==> src/rtl/adc_serial_responder.sv <==
// adc_serial_responder: dual-channel serial ADC model (convert, shift out, capture config); ADC_RESP_DITHER_EN adds LFSR dither on sample LSBs.
module adc_serial_responder #(
    parameter int DATA_W      = 12,
    parameter int CONV_CYCLES = 100,
    parameter int CFG_W       = 6
) (
    input  logic              Clock,
    input  logic              Reset_n,
    input  logic              ADC_CNVST,
    input  logic              ADC_CS_N,
    input  logic              ADC_SCLK,
    input  logic              ADC_SD,
    input  logic              ADC_UB,
    input  logic              ADC_SEL,
    input  logic [DATA_W-1:0] sample0,
    input  logic [DATA_W-1:0] sample1,
    output logic [1:0]        ADC_OUT,
    output logic              busy,
    output logic [CFG_W-1:0]  cfg_word,
    output logic              cfg_valid,
    output logic              proto_err
);
    localparam int CW = $clog2(CONV_CYCLES);
    localparam int FW = $clog2(DATA_W + 1);
    localparam int GW = $clog2(CFG_W + 1);
    typedef enum logic [1:0] {IDLE, CONVERT, READY, SHIFT} state_t;
    state_t            state_q, state_d;
    logic [2:0]        cnv_q, cnv_d, cs_q, cs_d, sclk_q, sclk_d;
    logic [1:0]        sd_q, sd_d;
    logic [CW-1:0]     conv_cnt_q, conv_cnt_d;
    logic [DATA_W-1:0] hold0_q, hold0_d, hold1_q, hold1_d, sh0_q, sh0_d, sh1_q, sh1_d;
    logic [DATA_W-1:0] fmt0, fmt1, dith;
    logic [FW-1:0]     falls_q, falls_d;
    logic [GW-1:0]     cfg_cnt_q, cfg_cnt_d;
    logic [CFG_W-1:0]  cfg_sr_q, cfg_sr_d, cfg_word_q, cfg_word_d;
    logic              cfg_hit_q, cfg_hit_d, cfg_valid_q, cfg_valid_d, proto_err_q, proto_err_d;
    logic [1:0]        out_q, out_d;
    logic              cnv_rise, cs_fall, cs_rise, sclk_rise, sclk_fall;
    logic              start, load, in_shift, full;
`ifdef ADC_RESP_DITHER_EN
    logic [7:0]        lfsr_q, lfsr_d;
`endif
    always_ff @(posedge Clock or negedge Reset_n) begin
        if (!Reset_n) begin
            state_q     <= IDLE;
            cnv_q       <= '0;
            cs_q        <= '1;
            sclk_q      <= '0;
            sd_q        <= '0;
            conv_cnt_q  <= '0;
            hold0_q     <= '0;
            hold1_q     <= '0;
            sh0_q       <= '0;
            sh1_q       <= '0;
            falls_q     <= '0;
            cfg_cnt_q   <= '0;
            cfg_sr_q    <= '0;
            cfg_word_q  <= '0;
            cfg_hit_q   <= 1'b0;
            cfg_valid_q <= 1'b0;
            proto_err_q <= 1'b0;
            out_q       <= 2'b00;
`ifdef ADC_RESP_DITHER_EN
            lfsr_q      <= 8'hA5;
`endif
        end else begin
            state_q     <= state_d;
            cnv_q       <= cnv_d;
            cs_q        <= cs_d;
            sclk_q      <= sclk_d;
            sd_q        <= sd_d;
            conv_cnt_q  <= conv_cnt_d;
            hold0_q     <= hold0_d;
            hold1_q     <= hold1_d;
            sh0_q       <= sh0_d;
            sh1_q       <= sh1_d;
            falls_q     <= falls_d;
            cfg_cnt_q   <= cfg_cnt_d;
            cfg_sr_q    <= cfg_sr_d;
            cfg_word_q  <= cfg_word_d;
            cfg_hit_q   <= cfg_hit_d;
            cfg_valid_q <= cfg_valid_d;
            proto_err_q <= proto_err_d;
            out_q       <= out_d;
`ifdef ADC_RESP_DITHER_EN
            lfsr_q      <= lfsr_d;
`endif
        end
    end
    always_comb begin
        state_d = state_q;
        case (state_q)
            IDLE:    state_d = cnv_rise ? CONVERT : IDLE;
            CONVERT: state_d = (conv_cnt_q == '0) ? READY : CONVERT;
            READY:   state_d = cnv_rise ? CONVERT : cs_fall ? SHIFT : READY;
            SHIFT:   state_d = cs_rise ? IDLE : SHIFT;
            default: state_d = IDLE;
        endcase
    end
    always_comb begin
        cnv_d     = {cnv_q[1:0], ADC_CNVST};
        cs_d      = {cs_q[1:0], ADC_CS_N};
        sclk_d    = {sclk_q[1:0], ADC_SCLK};
        sd_d      = {sd_q[0], ADC_SD};
        cnv_rise  = cnv_q[1] & ~cnv_q[2];
        cs_fall   = ~cs_q[1] & cs_q[2];
        cs_rise   = cs_q[1] & ~cs_q[2];
        sclk_rise = sclk_q[1] & ~sclk_q[2];
        sclk_fall = ~sclk_q[1] & sclk_q[2];
        start     = cnv_rise & (state_q == IDLE || state_q == READY);
        load      = cs_fall & ~cnv_rise & (state_q == READY);
        in_shift  = (state_q == SHIFT) & ~cs_rise;
        full      = falls_q == FW'(DATA_W);
`ifdef ADC_RESP_DITHER_EN
        dith      = {{(DATA_W-2){1'b0}}, lfsr_q[1:0]};
        lfsr_d    = start ? {lfsr_q[6:0], lfsr_q[7] ^ lfsr_q[5] ^ lfsr_q[4] ^ lfsr_q[3]} : lfsr_q;
`else
        dith      = '0;
`endif
        hold0_d    = start ? sample0 ^ dith : hold0_q;
        hold1_d    = start ? sample1 ^ dith : hold1_q;
        conv_cnt_d = start ? CW'(CONV_CYCLES - 1) :
                     (state_q == CONVERT && conv_cnt_q != '0) ? conv_cnt_q - CW'(1) : conv_cnt_q;
        // bipolar output is offset binary with the MSB flipped into two's complement
        fmt0       = hold0_q ^ {~ADC_UB, {(DATA_W-1){1'b0}}};
        fmt1       = hold1_q ^ {~ADC_UB, {(DATA_W-1){1'b0}}};
        sh0_d      = load ? (ADC_SEL ? fmt1 : fmt0) :
                     (in_shift & sclk_fall) ? {sh0_q[DATA_W-2:0], 1'b0} : sh0_q;
        sh1_d      = load ? (ADC_SEL ? fmt0 : fmt1) :
                     (in_shift & sclk_fall) ? {sh1_q[DATA_W-2:0], 1'b0} : sh1_q;
        falls_d    = load ? '0 : (in_shift & sclk_fall & ~full) ? falls_q + FW'(1) : falls_q;
        cfg_sr_d   = (in_shift & sclk_rise) ? {cfg_sr_q[CFG_W-2:0], sd_q[1]} : cfg_sr_q;
        cfg_cnt_d  = load ? '0 :
                     (in_shift & sclk_rise & cfg_cnt_q != GW'(CFG_W)) ? cfg_cnt_q + GW'(1) : cfg_cnt_q;
        cfg_hit_d  = in_shift & sclk_rise & (cfg_cnt_q == GW'(CFG_W - 1));
        cfg_valid_d = cfg_hit_q;
        cfg_word_d  = cfg_hit_q ? cfg_sr_q : cfg_word_q;
        proto_err_d = proto_err_q | (cnv_rise & state_q == CONVERT) | (cs_rise & state_q == SHIFT & ~full);
        out_d       = in_shift ? {sh1_q[DATA_W-1], sh0_q[DATA_W-1]} : 2'b00;
    end
    always_comb begin
        busy      = state_q == CONVERT;
        ADC_OUT   = out_q;
        cfg_word  = cfg_word_q;
        cfg_valid = cfg_valid_q;
        proto_err = proto_err_q;
    end
endmodule

==> config.mk <==
export PLATFORM = asap7
export DESIGN_NAME = adc_serial_responder
export DESIGN_NICKNAME = d
export VERILOG_FILES = /design/src/rtl/adc_serial_responder.sv
export SDC_FILE = /design/constraint.sdc
export NUM_CORES = 1
export LEC_CHECK = 0
export ABC_AREA = 1
export CORE_MARGIN = 1
export CORE_UTILIZATION = 26
export CORNER = BC
export CTS_CLUSTER_SIZE = 30
export DETAILED_ROUTE_END_ITERATION = 6
export DONT_BUFFER_PORTS = 1
export PLACE_DENSITY = 0.43
export REMOVE_ABC_BUFFERS = 1
export SYNTH_ARGS = -nofsm -noshare
export SYNTH_HDL_FRONTEND = slang
export SYNTH_SLANG_ARGS = --single-unit
export TNS_END_PERCENT = 50
==> constraint.sdc <==
# times in ps, capacitances in fF
create_clock -name Clock -period 220 [get_ports Clock]
set_input_delay 11 -clock Clock [delete_from_list [all_inputs] [get_ports Clock]]
set_output_delay 11 -clock Clock [all_outputs]
set_load 0.5 [all_outputs]
==> asap7_excerpts/config.mk <==
# From asap7/config.mk (excerpt)
# The design's config.mk overrides what is set with ?=.
export DONT_USE_CELLS          = *x1p*_ASAP7* *xp*_ASAP7*
export DONT_USE_CELLS          += SDF* ICG*
export IO_PLACER_H             ?= M4
export IO_PLACER_V             ?= M5
export PLACE_DENSITY ?= 0.60
export MIN_ROUTING_LAYER       ?= M2
export MIN_CLK_ROUTING_LAYER   ?= M4
export MAX_ROUTING_LAYER       ?= M7
==> asap7_excerpts/tech.lef <==
# From asap7/lef/asap7_tech_1x_201209.lef (excerpt)
LAYER M1
  TYPE ROUTING ;
  DIRECTION VERTICAL ;
  PITCH 0.036 ;
  WIDTH 0.018 ;
END M1
LAYER M2
  TYPE ROUTING ;
  DIRECTION HORIZONTAL ;
  WIDTH 0.018 ;
  PITCH 0.045 0.036 ;
END M2
LAYER M3
  TYPE ROUTING ;
  DIRECTION VERTICAL ;
  PITCH 0.036 ;
  WIDTH 0.018 ;
END M3
LAYER M4
  TYPE ROUTING ;
  DIRECTION HORIZONTAL ;
  PITCH 0.048 ;
  WIDTH 0.024 ;
END M4
LAYER M5
  TYPE ROUTING ;
  DIRECTION VERTICAL ;
  PITCH 0.048 ;
  WIDTH 0.024 ;
END M5
LAYER M6
  TYPE ROUTING ;
  DIRECTION HORIZONTAL ;
  PITCH 0.064 ;
  WIDTH 0.032 ;
END M6
LAYER M7
  TYPE ROUTING ;
  DIRECTION VERTICAL ;
  PITCH 0.064 ;
  WIDTH 0.032 ;
  TYPE ROUTING ;
  DIRECTION VERTICAL ;
END M7
# From asap7/lef/asap7sc7p5t_28_R_1x_220121a.lef (excerpt)
SITE asap7sc7p5t
  CLASS CORE ;
  SIZE 0.054 BY 0.270 ;
END asap7sc7p5t
==> asap7_excerpts/setRC.tcl <==
# From asap7/setRC.tcl (excerpt)
# Resistance in kohm and capacitance in fF, per um of wire. Final timing uses extracted values instead.
set_layer_rc -layer M2 -resistance 4.62311E-02 -capacitance 1.84542E-01
set_layer_rc -layer M3 -resistance 3.63251E-02 -capacitance 1.53955E-01
set_layer_rc -layer M4 -resistance 2.03083E-02 -capacitance 1.89434E-01
set_layer_rc -layer M5 -resistance 1.93005E-02 -capacitance 1.71593E-01
set_layer_rc -layer M6 -resistance 1.18619E-02 -capacitance 1.76146E-01
set_layer_rc -layer M7 -resistance 1.25311E-02 -capacitance 1.47030E-01
set_wire_rc -signal -resistance 3.23151E-02 -capacitance 1.73323E-01
set_wire_rc -clock -resistance 5.13971E-02 -capacitance 1.44549E-01
==> asap7_excerpts/cells.lib <==
/* Excerpt of the cell library that the flow read, with its values unchanged. It holds, for a
   selection of cell families, the type with the most total area after synthesis of the first run.
   It also covers part of the worst setup path after layout of the first run. Some of that path's
   arcs have their delay table, with only the index points near the path's slews and loads. Units
   and nominal conditions, the same in each file, are given once. Everything else is left out. */
/* asap7/lib/NLDM/asap7sc7p5t_AO_RVT_FF_nldm_211120.lib.gz */
library (asap7sc7p5t_AO_RVT_FF_nldm_211120) {
  delay_model : table_lookup;
  capacitive_load_unit (1,ff);
  leakage_power_unit : "1pW";
  time_unit : "1ps";
  voltage_unit : "1V";
  input_threshold_pct_fall : 50;
  input_threshold_pct_rise : 50;
  nom_temperature : 0;
  nom_voltage : 0.77;
  output_threshold_pct_fall : 50;
  output_threshold_pct_rise : 50;
  slew_lower_threshold_pct_fall : 10;
  slew_lower_threshold_pct_rise : 10;
  slew_upper_threshold_pct_fall : 90;
  slew_upper_threshold_pct_rise : 90;
  operating_conditions (PVT_0P77V_0C) {
    process : 1;
    temperature : 0;
    voltage : 0.77;
  }
  cell (AO21x1_ASAP7_75t_R) {
    area : 0.08748;
    leakage_power () {
      value : 82.0151;
    }
    pin (Y) {
      direction : output;
      function : "(A1 * A2) + (B)";
    }
    pin (A1) {
      direction : input;
      capacitance : 0.620008;
    }
    pin (A2) {
      direction : input;
      capacitance : 0.634173;
    }
    pin (B) {
      direction : input;
      capacitance : 0.634463;
    }
  }
}
/* asap7/lib/NLDM/asap7sc7p5t_INVBUF_RVT_FF_nldm_220122.lib.gz */
library (asap7sc7p5t_INVBUF_RVT_FF_nldm_211120) {
  lu_table_template (delay_template_7x7_x1) {
    variable_1 : input_net_transition;
    variable_2 : total_output_net_capacitance;
  }
  cell (INVx2_ASAP7_75t_R) {
    area : 0.05832;
    pin (Y) {
      direction : output;
      function : "!A";
      timing () {
        related_pin : "A";
        timing_sense : negative_unate;
        timing_type : combinational;
        cell_rise (delay_template_7x7_x1) {
          index_1 ("10, 20, 40, 80");
          index_2 ("2.88, 5.76");
          values ( \
            "8.52927, 12.3304", \
            "11.2629, 15.8389", \
            "14.9511, 21.1601", \
            "20.1642, 28.4331" \
          );
        }
      }
    }
    pin (A) {
      direction : input;
      capacitance : 1.32045;
    }
  }
}
/* asap7/lib/NLDM/asap7sc7p5t_SIMPLE_RVT_FF_nldm_211120.lib.gz */
library (asap7sc7p5t_SIMPLE_RVT_FF_nldm_250407) {
  lu_table_template (delay_template_7x7) {
    variable_1 : input_net_transition;
    variable_2 : total_output_net_capacitance;
  }
  cell (NAND2x1_ASAP7_75t_R) {
    area : 0.08748;
    cell_leakage_power : 73.0228;
    leakage_power () {
      value : 73.0228;
    }
    pin (Y) {
      direction : output;
      function : "(!A) + (!B)";
    }
    pin (A) {
      direction : input;
      capacitance : 1.07898;
    }
    pin (B) {
      direction : input;
      capacitance : 1.08055;
    }
  }
  cell (NAND2x2_ASAP7_75t_R) {
    area : 0.1458;
    pin (Y) {
      direction : output;
      function : "(!A) + (!B)";
      timing () {
        related_pin : "B";
        timing_sense : negative_unate;
        timing_type : combinational;
        cell_fall (delay_template_7x7) {
          index_1 ("20, 40, 80");
          index_2 ("11.52, 23.04");
          values ( \
            "20.1783, 31.9038", \
            "25.558, 38.0818", \
            "32.4248, 48.6971" \
          );
        }
      }
    }
    pin (A) {
      direction : input;
      capacitance : 2.09909;
    }
    pin (B) {
      direction : input;
      capacitance : 2.22176;
    }
  }
  cell (NOR2x1_ASAP7_75t_R) {
    area : 0.08748;
    cell_leakage_power : 45.8729;
    leakage_power () {
      value : 45.8729;
    }
    pin (Y) {
      direction : output;
      function : "(!A * !B)";
    }
    pin (A) {
      direction : input;
      capacitance : 1.08944;
    }
    pin (B) {
      direction : input;
      capacitance : 1.10419;
    }
  }
  cell (NOR2x2_ASAP7_75t_R) {
    area : 0.1458;
    pin (Y) {
      direction : output;
      function : "(!A * !B)";
      timing () {
        related_pin : "B";
        timing_sense : negative_unate;
        timing_type : combinational;
        cell_fall (delay_template_7x7) {
          index_1 ("20, 40");
          index_2 ("2.88, 5.76");
          values ( \
            "11.553, 15.7468", \
            "14.6501, 20.1329" \
          );
        }
      }
    }
    pin (A) {
      direction : input;
      capacitance : 2.10831;
    }
    pin (B) {
      direction : input;
      capacitance : 2.22658;
    }
  }
}
/* asap7/lib/NLDM/asap7sc7p5t_SEQ_RVT_FF_nldm_220123.lib */
library (asap7sc7p5t_SEQ_RVT_FF_nldm_220123) {
  lu_table_template (delay_template_7x7) {
    variable_1 : input_net_transition;
    variable_2 : total_output_net_capacitance;
  }
  cell (DFFASRHQNx1_ASAP7_75t_R) {
    area : 0.37908;
    leakage_power () {
      value : 190.671;
    }
    pin (QN) {
      direction : output;
      function : "IQN";
      timing () {
        related_pin : "CLK";
        timing_sense : non_unate;
        timing_type : rising_edge;
        cell_fall (delay_template_7x7) {
          index_1 ("10, 20, 40, 80");
          index_2 ("2.88, 5.76, 11.52");
          values ( \
            "48.2945, 57.9249, 73.4601", \
            "51.0991, 60.73, 76.2625", \
            "55.2367, 64.8754, 80.4174", \
            "60.7485, 70.3828, 85.9414" \
          );
        }
      }
    }
    pin (CLK) {
      direction : input;
      capacitance : 0.503152;
    }
    pin (D) {
      direction : input;
      capacitance : 0.623429;
    }
    pin (RESETN) {
      direction : input;
      capacitance : 0.802909;
    }
    pin (SETN) {
      direction : input;
      capacitance : 1.16446;
    }
    ff (IQN,IQNN) {
      clear : "!SETN";
      clocked_on : "CLK";
      next_state : "!D";
      preset : "!RESETN";
    }
  }
}
Word-level counts from Yosys, hierarchy flattened
Cells that the tools add are included.
{"block": "op_classes", "n_bitwise": 30, "eq_ne": 6, "n_addsub": 3, "muxes": 19, "n_reduce_logical": 9}
{"op": "12-bit 2-to-1 mux", "n": 6}
{"op": "12-bit bitwise XOR", "n": 2}
{"op": "1-bit bitwise AND", "n": 17}
{"op": "7-bit 2-to-1 mux", "n": 2}
{"op": "1-bit NOT", "n": 9}
{"op": "2-bit 2-to-1 mux", "n": 4}
{"op": "4-bit 2-to-1 mux", "n": 2}
{"op": "2-bit one-hot mux with 4 select lines", "n": 1}
{"op": "2-bit nonzero test", "n": 4}
{"op": "7-bit zero test", "n": 1}
{"op": "7-bit nonzero test", "n": 1}
{"op": "7-bit by 1-bit subtractor with 7-bit output, second input constant", "n": 1}
{"op": "3-bit 2-to-1 mux", "n": 2}
{"op": "4-bit by 1-bit adder with 4-bit output, second input constant", "n": 1}
{"op": "2-bit equality test, second input constant", "n": 2}
{"op": "4-bit equality test, second input constant", "n": 1}
{"op": "3-bit by 1-bit adder with 3-bit output, second input constant", "n": 1}
{"op": "3-bit equality test, second input constant", "n": 1}
{"op": "3-bit != test, second input constant", "n": 1}
{"op": "2-bit by 1-bit equality test with 1-bit output, second input constant", "n": 1}
{"op": "2-bit zero test", "n": 1}
{"op": "1-bit 2-to-1 mux", "n": 2}
{"op": "1-bit bitwise OR", "n": 2}
{"op": "1-bit logical AND", "n": 1}
{"op": "1-bit logical OR", "n": 1}
{"block": "totals", "inputBits": 32, "ff_bits": 92, "elab_cells": 85, "out_inout_bits": 11}

Depth between registers and ports, before layout
Gate-level depths: netlist of the first run.
{"block": "logic_depth", "depth_word": 8, "ltp_mapped": 8, "ltp_nobuf": 7}

Worst setup path before layout of the first run
Ideal clock, no wire load.
{"block": "synth_timing", "kind": "register to register", "from": "register state_q[0]", "to": "register sh0_q[7]", "path_slack_ps": 44.5, "period_less_slack_ps": 175.5, "arrival_time_ps": 160.6, "t_required_ps": 205.1, "stages_incl_launch_ff": 9, "setup_ps": 14.9, "path_buffers": 1, "cell_sequence": "DFFASRHQNx1 INVx2 NOR2x2 NAND3x2 NAND2x2 INVx3 BUFx12f NAND2x1 NAND2x2"}
{"block": "synth_via", "elab_chain_cells": 4, "word_cells_on_any_way": 7, "classes_between": "2 x eq/ne; 1 x mux; 3 x bitwise; 1 x reduce/logical"}
{"item": "from (decl)", "line_no": "27", "rtl": "state_t state_q, state_d;"}
{"item": "from (signal assigned)", "line_no": "67", "rtl": "state_q <= state_d;"}
{"item": "2-bit equality test", "line_no": "112", "rtl": "in_shift = (state_q == SHIFT) & ~cs_rise;"}
{"item": "1-bit bitwise AND", "line_no": "112"}
{"item": "1-bit bitwise AND", "line_no": "128", "rtl": "(in_shift & sclk_fall) ? {sh0_q[DATA_W-2:0], 1'b0} : sh0_q;"}
{"item": "2-bit nonzero test (no line)"}
{"item": "to (signal assigned)", "line_no": "53", "rtl": "sh0_q <= '0;"}
{"item": "to (signal assigned)", "line_no": "75", "rtl": "sh0_q <= sh0_d;"}
{"item": "to (decl)", "line_no": "31", "rtl": "logic [DATA_W-1:0] hold0_q, hold0_d, hold1_q, hold1_d, sh0_q, sh0_d, sh1_q, sh1_d;"}
Several ways; a longest one is shown, not always the timed one.
A chain may end at the register's enable or synchronous reset.

Worst setup path after layout of the first run
{"block": "layout_timing", "from": "register state_q[0]", "to": "register sh0_q[3]"}
The elaborated chain is that of the path after synthesis.

Cells and area after synthesis of the first run, for the excerpt's cell types
{"cell": "DFFASRHQNx1", "n": 92, "area_um2": 34.875}
{"cell": "NOR2x1", "n": 81, "area_um2": 7.086}
{"cell": "AO21x1", "n": 55, "area_um2": 4.811}
{"cell": "NAND2x1", "n": 47, "area_um2": 4.112}
{"cell": "NAND2x2", "n": 24, "area_um2": 3.499}
{"cell": "NOR2x2", "n": 7, "area_um2": 1.021}
{"cell": "INVx2", "n": 4, "area_um2": 0.233}
{"cell": "types not in the excerpt (25)", "n": 174, "area_um2": 15.980}
{"cell": "all cells", "n": 484, "area_um2": 71.617}

Cell delays on the worst setup path of the routed design of the first run
Loads are pin plus wire capacitance. Wire resistance can move a delay away from a plain table lookup.
{"block": "layout_launch", "kind": "register to register", "launch_clk_at_ps": 48.6}
{"cell": "DFFASRHQNx1", "arc": "CLK to QN", "edge_in_out": "rise to fall", "input_wire_delay_ps": 0.0, "input_transition_ps": 21.2, "fanout": 2, "load_fF": 3.69, "cell_delay_ps": 53.9}
{"cell": "INVx2", "arc": "A to Y", "edge_in_out": "fall to rise", "input_wire_delay_ps": 0.2, "input_transition_ps": 31.8, "fanout": 3, "load_fF": 5.57, "cell_delay_ps": 18.4}
{"cell": "NOR2x2", "arc": "B to Y", "edge_in_out": "rise to fall", "input_wire_delay_ps": 0.3, "input_transition_ps": 24.1, "fanout": 2, "load_fF": 4.10, "cell_delay_ps": 14.0}
{"cell": "NAND3x2", "arc": "A to Y", "edge_in_out": "fall to rise", "input_wire_delay_ps": 0.2, "input_transition_ps": 22.4, "fanout": 2, "load_fF": 3.01, "cell_delay_ps": 14.8}
{"cell": "NAND2x2", "arc": "B to Y", "edge_in_out": "rise to fall", "input_wire_delay_ps": 0.2, "input_transition_ps": 21.3, "fanout": 11, "load_fF": 11.65, "cell_delay_ps": 19.1}
{"cell": "INVx3", "arc": "A to Y", "edge_in_out": "fall to rise", "input_wire_delay_ps": 2.3, "input_transition_ps": 34.2, "fanout": 12, "load_fF": 15.83, "cell_delay_ps": 26.3}
{"cell": "NAND2x1", "arc": "B to Y", "edge_in_out": "rise to fall", "input_wire_delay_ps": 2.1, "input_transition_ps": 40.1, "fanout": 1, "load_fF": 2.20, "cell_delay_ps": 14.9}
{"cell": "NAND2x2", "arc": "A to Y", "edge_in_out": "fall to rise", "input_wire_delay_ps": 0.2, "input_transition_ps": 20.2, "fanout": 1, "load_fF": 0.80, "cell_delay_ps": 11.2}
{"block": "layout_capture", "arrival_time_ps": 226.8, "t_required_ps": 255.6, "path_slack_ps": 28.8}

==> results of run 1 <==
## flip-flops by register name, summed over array words and instances (netlist names), 4 cells and up
| name | cells |
|---|---|
| cfg_sr_q | 6 |
| cfg_word | 6 |
| conv_cnt_q | 7 |
| falls_q | 4 |
| hold0_q | 12 |
| hold1_q | 12 |
| sh0_q | 12 |
| sh1_q | 12 |
## layer usage
metal / vias up / GRT usage, % / wire, µm
M1: 1845 / - / -
M2: 2525 / 10.4 / 519
M3: 101 / 10.1 / 655
M4: 28 / 1.56 / 58
M5: 0 / 1.10 / 27
M6: 0 / 0 / 0
M7: - / 0 / 0
## cell usage after synthesis, types with 7 or more instances
cell type	instances	area share, %
DFFASRHQNx1	92	49
NOR2x1	81	9.9
INVx1	59	3.6
AO21x1	55	6.7
NAND2x1	47	5.7
NAND2x2	24	4.9
AOI21x1	23	3.7
OAI21x1	23	3.7
OR2x2	9	1.1
OA21x2	8	1.1
BUFx2	7	0.71
NOR2x2	7	1.4
## tightest hold or removal path, delay by kind of cell
kind | cells | cell delay (ps)
AND/OR/NAND/NOR | 2 | 14
buffers and inverters | 1 | 12
AO/OA/AOI/OAI | 1 | 10
XOR/XNOR | 1 | 18
## what timing repair did
item / CTS / global route
setup endpoints to repair: 0 / 0
setup buffers: 0 / 0
hold buffers: 126 / 0
hold endpoints to repair: 134 / 0
## path summary, 6_finish.rpt
path                             from        end  slack, ps  cells past startpoint
max in group asynchronous     Reset_n   sh1_q[3]        162                      5
setup reg to reg           state_q[0]   sh0_q[3]         29                      7
hold reg to reg               sd_q[0]    sd_q[1]         30                      1
min in group asynchronous     Reset_n    cs_q[0]          6                      5
setup / recovery           state_q[0]   sh0_q[3]         29                      7
hold / removal                 ADC_UB  sh1_q[11]          3                      5
## logic make-up after synthesis
kind of cell	Yosys count
xor gates and xnor gates	4
DFF	92
and+or+nand+nor	188
buffers and inverters	86
AOI/OAI and AO/OA	113
other	1
## power breakdown
| part | total [mW] | leakage (nW) | switching [mW] | internal (mW) |
|---|---|---|---|---|
| sequential | 1.01 | 10.5 | 0.174 | 0.834 |
| combinational | 1.03 | 31.8 | 0.533 | 0.492 |
| clock | 0.388 | 1.36 | 0.225 | 0.163 |
| total | 2.42 | 43.7 | 0.932 | 1.49 |
## final cells by class
type,instances,area [µm²],share of cell area (%)
Timing Repair Buffer,134,10.3,11.5
Tie cell,92,4.02,4.51
Clock inverter,5,0.408,0.458
Clock buffer,11,1.33,1.49
Tap cell,122,3.56,3.99
Multi-Input combinational cell,305,31.5,35.3
Sequential cell,92,34.9,39.1
Inverter,68,3.22,3.61
==> metrics.txt, run 1 <==
CP Capture Type flop; initial core utilization a little over a quarter; area share of and/or/nand/nor cells after synthesis 26.9%; RSZ-0062 raised after global routing no; via count 4499; cell family with most CP delay simple AND/OR/NAND/NOR gates; PnR Total Power ~2.4 mW; ANT cells 0; ys async rst share 100%; vias in the first global route 4619; relative slew slack 61.8%; pre-CTS setup slack approximately 32 ps; CTS root buffer BUFx4; Congestion Overflow GR 0; initial drt markers between 80 and 90; design area 89.2 µm²; Placer Congestion roughly 0.52; Tightest Pin Transition 122 ps; adder-cell share of the synthesized area 0%; #FFs+latches synth 92; CP max-delay cell DFFASRHQNx1; GRT Util Overall between 4 and 5%; Max Cap Viol 0; fin. max-slew vios 0; CTS tree done; post-synthesis compound-gate area fraction 16.2%; die height approximately 19 µm; total CTS buffers 9; Startpoint Class flop; crit-path max cell delay 54 ps; Max Fclk roughly 5200 MHz; I/O Buffers 0; H-tree depth 3; number of remaining DRC errors 0; share of cells above drive strength 1 30.8%; main combinational cell family by area after synthesis simple AND/OR/NAND/NOR gates; Worst Slack Setup Final 28.8 ps; Hold/Removal Path Class in2reg; Site Rows between 60 and 70; Layout Cells excl Fill 829; Clock Skew between 3 and 4 ps; largest net degree at the start of global routing 90; Critical Path Most Common Cell NAND2x2; commonest non-fill, non-tap cell in the layout BUFx2; Data arrival, critical path 227 ps; Sum Neg Setup Slack 0 ps; CORE AREA 272 µm²; vias per inst roughly 5.4; Syn Inst Count 484; ANT nets after route 0; final core utilization 32.8%; clock latency at the later pin of the worst-skew pair 49 ps; Avg Cell Area, Syn approximately 0.15 µm²; crit path kind reg2reg; filler cell count in the final layout 1331; Seq/Total Area, Yosys 48.7%; outcome finished clean; Netlist cell types 32; synthesized cell area between 70 and 80 µm²; clock sink total 92; most frequent cells in the layout BUFx2, DFFASRHQNx1, TIEHIx1; Placed Cells 687; area delta synth->final 24.5%; PwrDens 27100 nW/µm²; Max FO, Critical Path 12; first-pass GRT wire length 2.11 mm; Detailed Place HPWL between 800 and 900 µm; Max IR drop VDD approximately 8400 µV; worst-path cell chain INVx2, NOR2x2, NAND3x2, NAND2x2, INVx3, NAND2x1, NAND2x2; Req. time, crit path 256 ps; min cycle time layout 191 ps; top_reg_cell synth DFFASRHQNx1; I/O pins 43; DR WL/cell approximately 1.5 µm; die area 346 µm²; Worst Path Buf+Inv 2; WL final 1.26 mm; XOR/XNOR share of the synthesized area 0.896%; placed inst area 78.1 µm²; # setup viols final 0; drt pass-1 iters 3; final hold viol count 0; count of warnings emitted by yosys 1; fin crit share 86.9%; Clock transition at path regs 21 ps; clk buf depth 2; die width roughly 19 µm; hold_ws approximately 3.3 ps; leakage power of the design about 44 nW; Final nets 734
Power figures use the tool's default switching activity.
==> inputs of run 2 (changes only) <==
Settings changed: CELL_PAD_IN_SITES_DETAIL_PLACEMENT set to 1, CELL_PAD_IN_SITES_GLOBAL_PLACEMENT set to 1, PLACE_DENSITY 0.43 to 0.49.
==> run 2 against run 1 <==
Compared with the run above: clock power grew 3%; die area did not move; clock-buffer cell count unchanged; cell count stayed put; critical path depth is 2 higher; setup slack worse by 12 ps; combinational power barely moved; final area is essentially flat; clock skew about the same; global-route usage is 0.41 points higher; sequential power barely moved; critical endpoint is now sh1_q[11].
==> metrics.txt, run 2 (synthesis results as in run 1) <==
relative slew slack 61.4% (was 61.8%); Detailed Place HPWL 854 µm (was 868 µm); internal power 1.50 mW (was 1.49 mW); crit-path max cell delay 53 ps (was 54 ps); pre-CTS setup slack 21.9 ps (was 32.3 ps); Max IR drop VDD 8340 µV (was 8410 µV); PwrDens 27400 nW/µm² (was 27100 nW/µm²); GRT Util Overall 5.15% (was 4.74%); Data arrival, critical path 240 ps (was 227 ps); die width 18.6 µm (unchanged); initial drt markers 93 (was 86); vias in the first global route 4857 (was 4619); CP max-delay cell DFFASRHQNx1 (unchanged); cell family with most CP delay buffers and inverters (was simple AND/OR/NAND/NOR gates); fin crit share 92.6% (was 86.9%); Critical Path Most Common Cell BUFx2 (was NAND2x2); worst-path cell chain INVx2, NOR2x2, NAND2x1, NOR2x1, BUFx6f, OAI21x1, BUFx2, NAND3x1, BUFx2 (was INVx2, NOR2x2, NAND3x2, NAND2x2, INVx3, NAND2x1, NAND2x2); I/O Buffers 0 (unchanged); Worst Path Buf+Inv 4 (was 2); Flop pwr share 41.3% (was 41.6%); Req. time, crit path 256 ps (about the same); CP Capture Type flop (unchanged); outcome finished clean (unchanged); I/O pins 43 (unchanged); vias per inst 5.51 (was 5.43); min cycle time layout 204 ps (was 191 ps); Net Sw Power 0.941 mW (was 0.932 mW); Comb power frac 42.3% (about the same); most frequent cells in the layout BUFx2, DFFASRHQNx1, TIEHIx1 (unchanged); commonest non-fill, non-tap cell in the layout BUFx2 (unchanged); WL final 1.35 mm (was 1.26 mm); Tightest Pin Transition 124 ps (was 122 ps); Sum Neg Setup Slack 0 ps (unchanged); RSZ-0062 raised after global routing no (unchanged); Placer Congestion 0.522 (was 0.521); # setup viols final 0 (unchanged); CTS root buffer BUFx4 (unchanged); ANT nets after route 0 (unchanged); fin. max-slew vios 0 (unchanged); CORE AREA 272 µm² (unchanged); first-pass GRT wire length 2.29 mm (was 2.11 mm); initial core utilization 26.3% (unchanged); Clock transition at path regs 20 ps (was 21 ps); leakage power of the design 43.5 nW (was 43.7 nW); postcts setup bufs 0 (unchanged); H-tree depth 3 (unchanged); Site Rows 61 (unchanged); via count 4564 (was 4499); area delta synth->final 24.5% (about the same); Startpoint Class flop (unchanged); share of cells above drive strength 1 30.8% (unchanged); final hold viol count 0 (unchanged); Worst Slack Setup Final 16.4 ps (was 28.8 ps); filler cell count in the final layout 1539 (was 1331); Max FO, Critical Path 19 (was 12); total CTS buffers 9 (unchanged); switching share of power 38.6% (was 38.5%); die height 18.6 µm (unchanged); die area 346 µm² (unchanged); DR WL/cell 1.63 µm (was 1.52 µm); Max Fclk 4910 MHz (was 5230 MHz); clock power share 16.4% (was 16.0%); clock sink total 92 (unchanged); crit path kind reg2reg (unchanged); Congestion Overflow GR 0 (unchanged); Clock Skew 3.22 ps (about the same); Max Cap Viol 0 (unchanged); Hold/Removal Path Class in2reg (unchanged); CTS tree done (unchanged); largest net degree at the start of global routing 90 (unchanged); drt pass-1 iters 3 (unchanged); ANT cells 0 (unchanged); clock latency at the later pin of the worst-skew pair 50 ps (was 49 ps); clk buf depth 2 (unchanged); number of remaining DRC errors 0 (unchanged); Final nets 734 (unchanged)
==> run 2: changes by cell type in the layout (fill, tap and decap cells not counted) <==
| cell | before | now |
|---|---|---|
| INVx5 | 2 | 1 |
| BUFx6f | 3 | 2 |
| INVx4 | 2 | 3 |
| BUFx12 | 1 | 2 |
| BUFx2 | 124 | 126 |
| BUFx8 | 3 | 2 |
| BUFx3 | 5 | 4 |
==> run 2: worst min-delay path: stages <==
cell	delay, ps
BUFx2	12
XNOR2x2	18
NOR2x1	7
OAI21x1	10
NAND3x1	7
==> run 2: cell type report <==
cell class | instances | area [µm²] | share of cell area [%]
clock buffer | 11 | 1.39 | 1.55
timing repair buffer | 134 | 10.2 | 11.4
inverter | 68 | 3.22 | 3.61
sequential | 92 | 34.9 | 39.1
clock inverter | 5 | 0.394 | 0.442
multi-input combinational | 305 | 31.5 | 35.3
tap | 122 | 3.56 | 3.99
tie | 92 | 4.02 | 4.51
==> run 2: per-stage QoR <==
step	util (%)	instance area, µm²	power [mW]	hold slack (ps)	std cells
2_1_floorplan	-	73.6	1.83	-14.8	557
3_3_place_gp	28.6	77.8	1.90	1.11	685
3_5_place_dp	28.6	77.8	1.91	-0.590	685
4_1_cts	32.8	89.1	2.46	0.156	829
5_1_grt	32.8	89.1	2.55	0.435	829
6_report	32.8	89.1	2.44	2.12	829
==> run 2: routing by layer <==
metal	vias up	wire length [µm]	GRT usage (%)
M4	31	60	1.67
M6	0	0	0
M5	0	26	1.19
M1	1845	-	-
M3	100	706	11.0
M2	2588	557	11.2
M7	-	0	0
==> run 2: repair_timing <==
item,CTS,global route
hold buffers,128,0
endpoints found under the hold margin,134,0
setup endpoints to repair,0,0
==> run 2: power by group through the flow <==
| stage | clock [mW] | combinational, mW | sequential, mW |
|---|---|---|---|
| floorplan | 0 | 0.820 | 1.01 |
| global placement | 0 | 0.875 | 1.03 |
| detailed placement | 0 | 0.886 | 1.03 |
| CTS | 0.412 | 1.04 | 1.01 |
| global route | 0.433 | 1.09 | 1.02 |
| finish | 0.401 | 1.03 | 1.01 |
==> run 2: worst paths after layout <==
path                                 start          to  slack (ps)  depth (start not counted)
worst min register to register     cs_q[0]     cs_q[1]          31                          1
worst max register to register  state_q[0]   sh1_q[11]          16                          9
worst min-delay path                ADC_UB   sh0_q[11]           2                          5
min in group asynchronous          Reset_n     cs_q[0]           5                          5
worst max-delay path            state_q[0]   sh1_q[11]          16                          9
max in group asynchronous          Reset_n  hold0_q[5]         161                          5
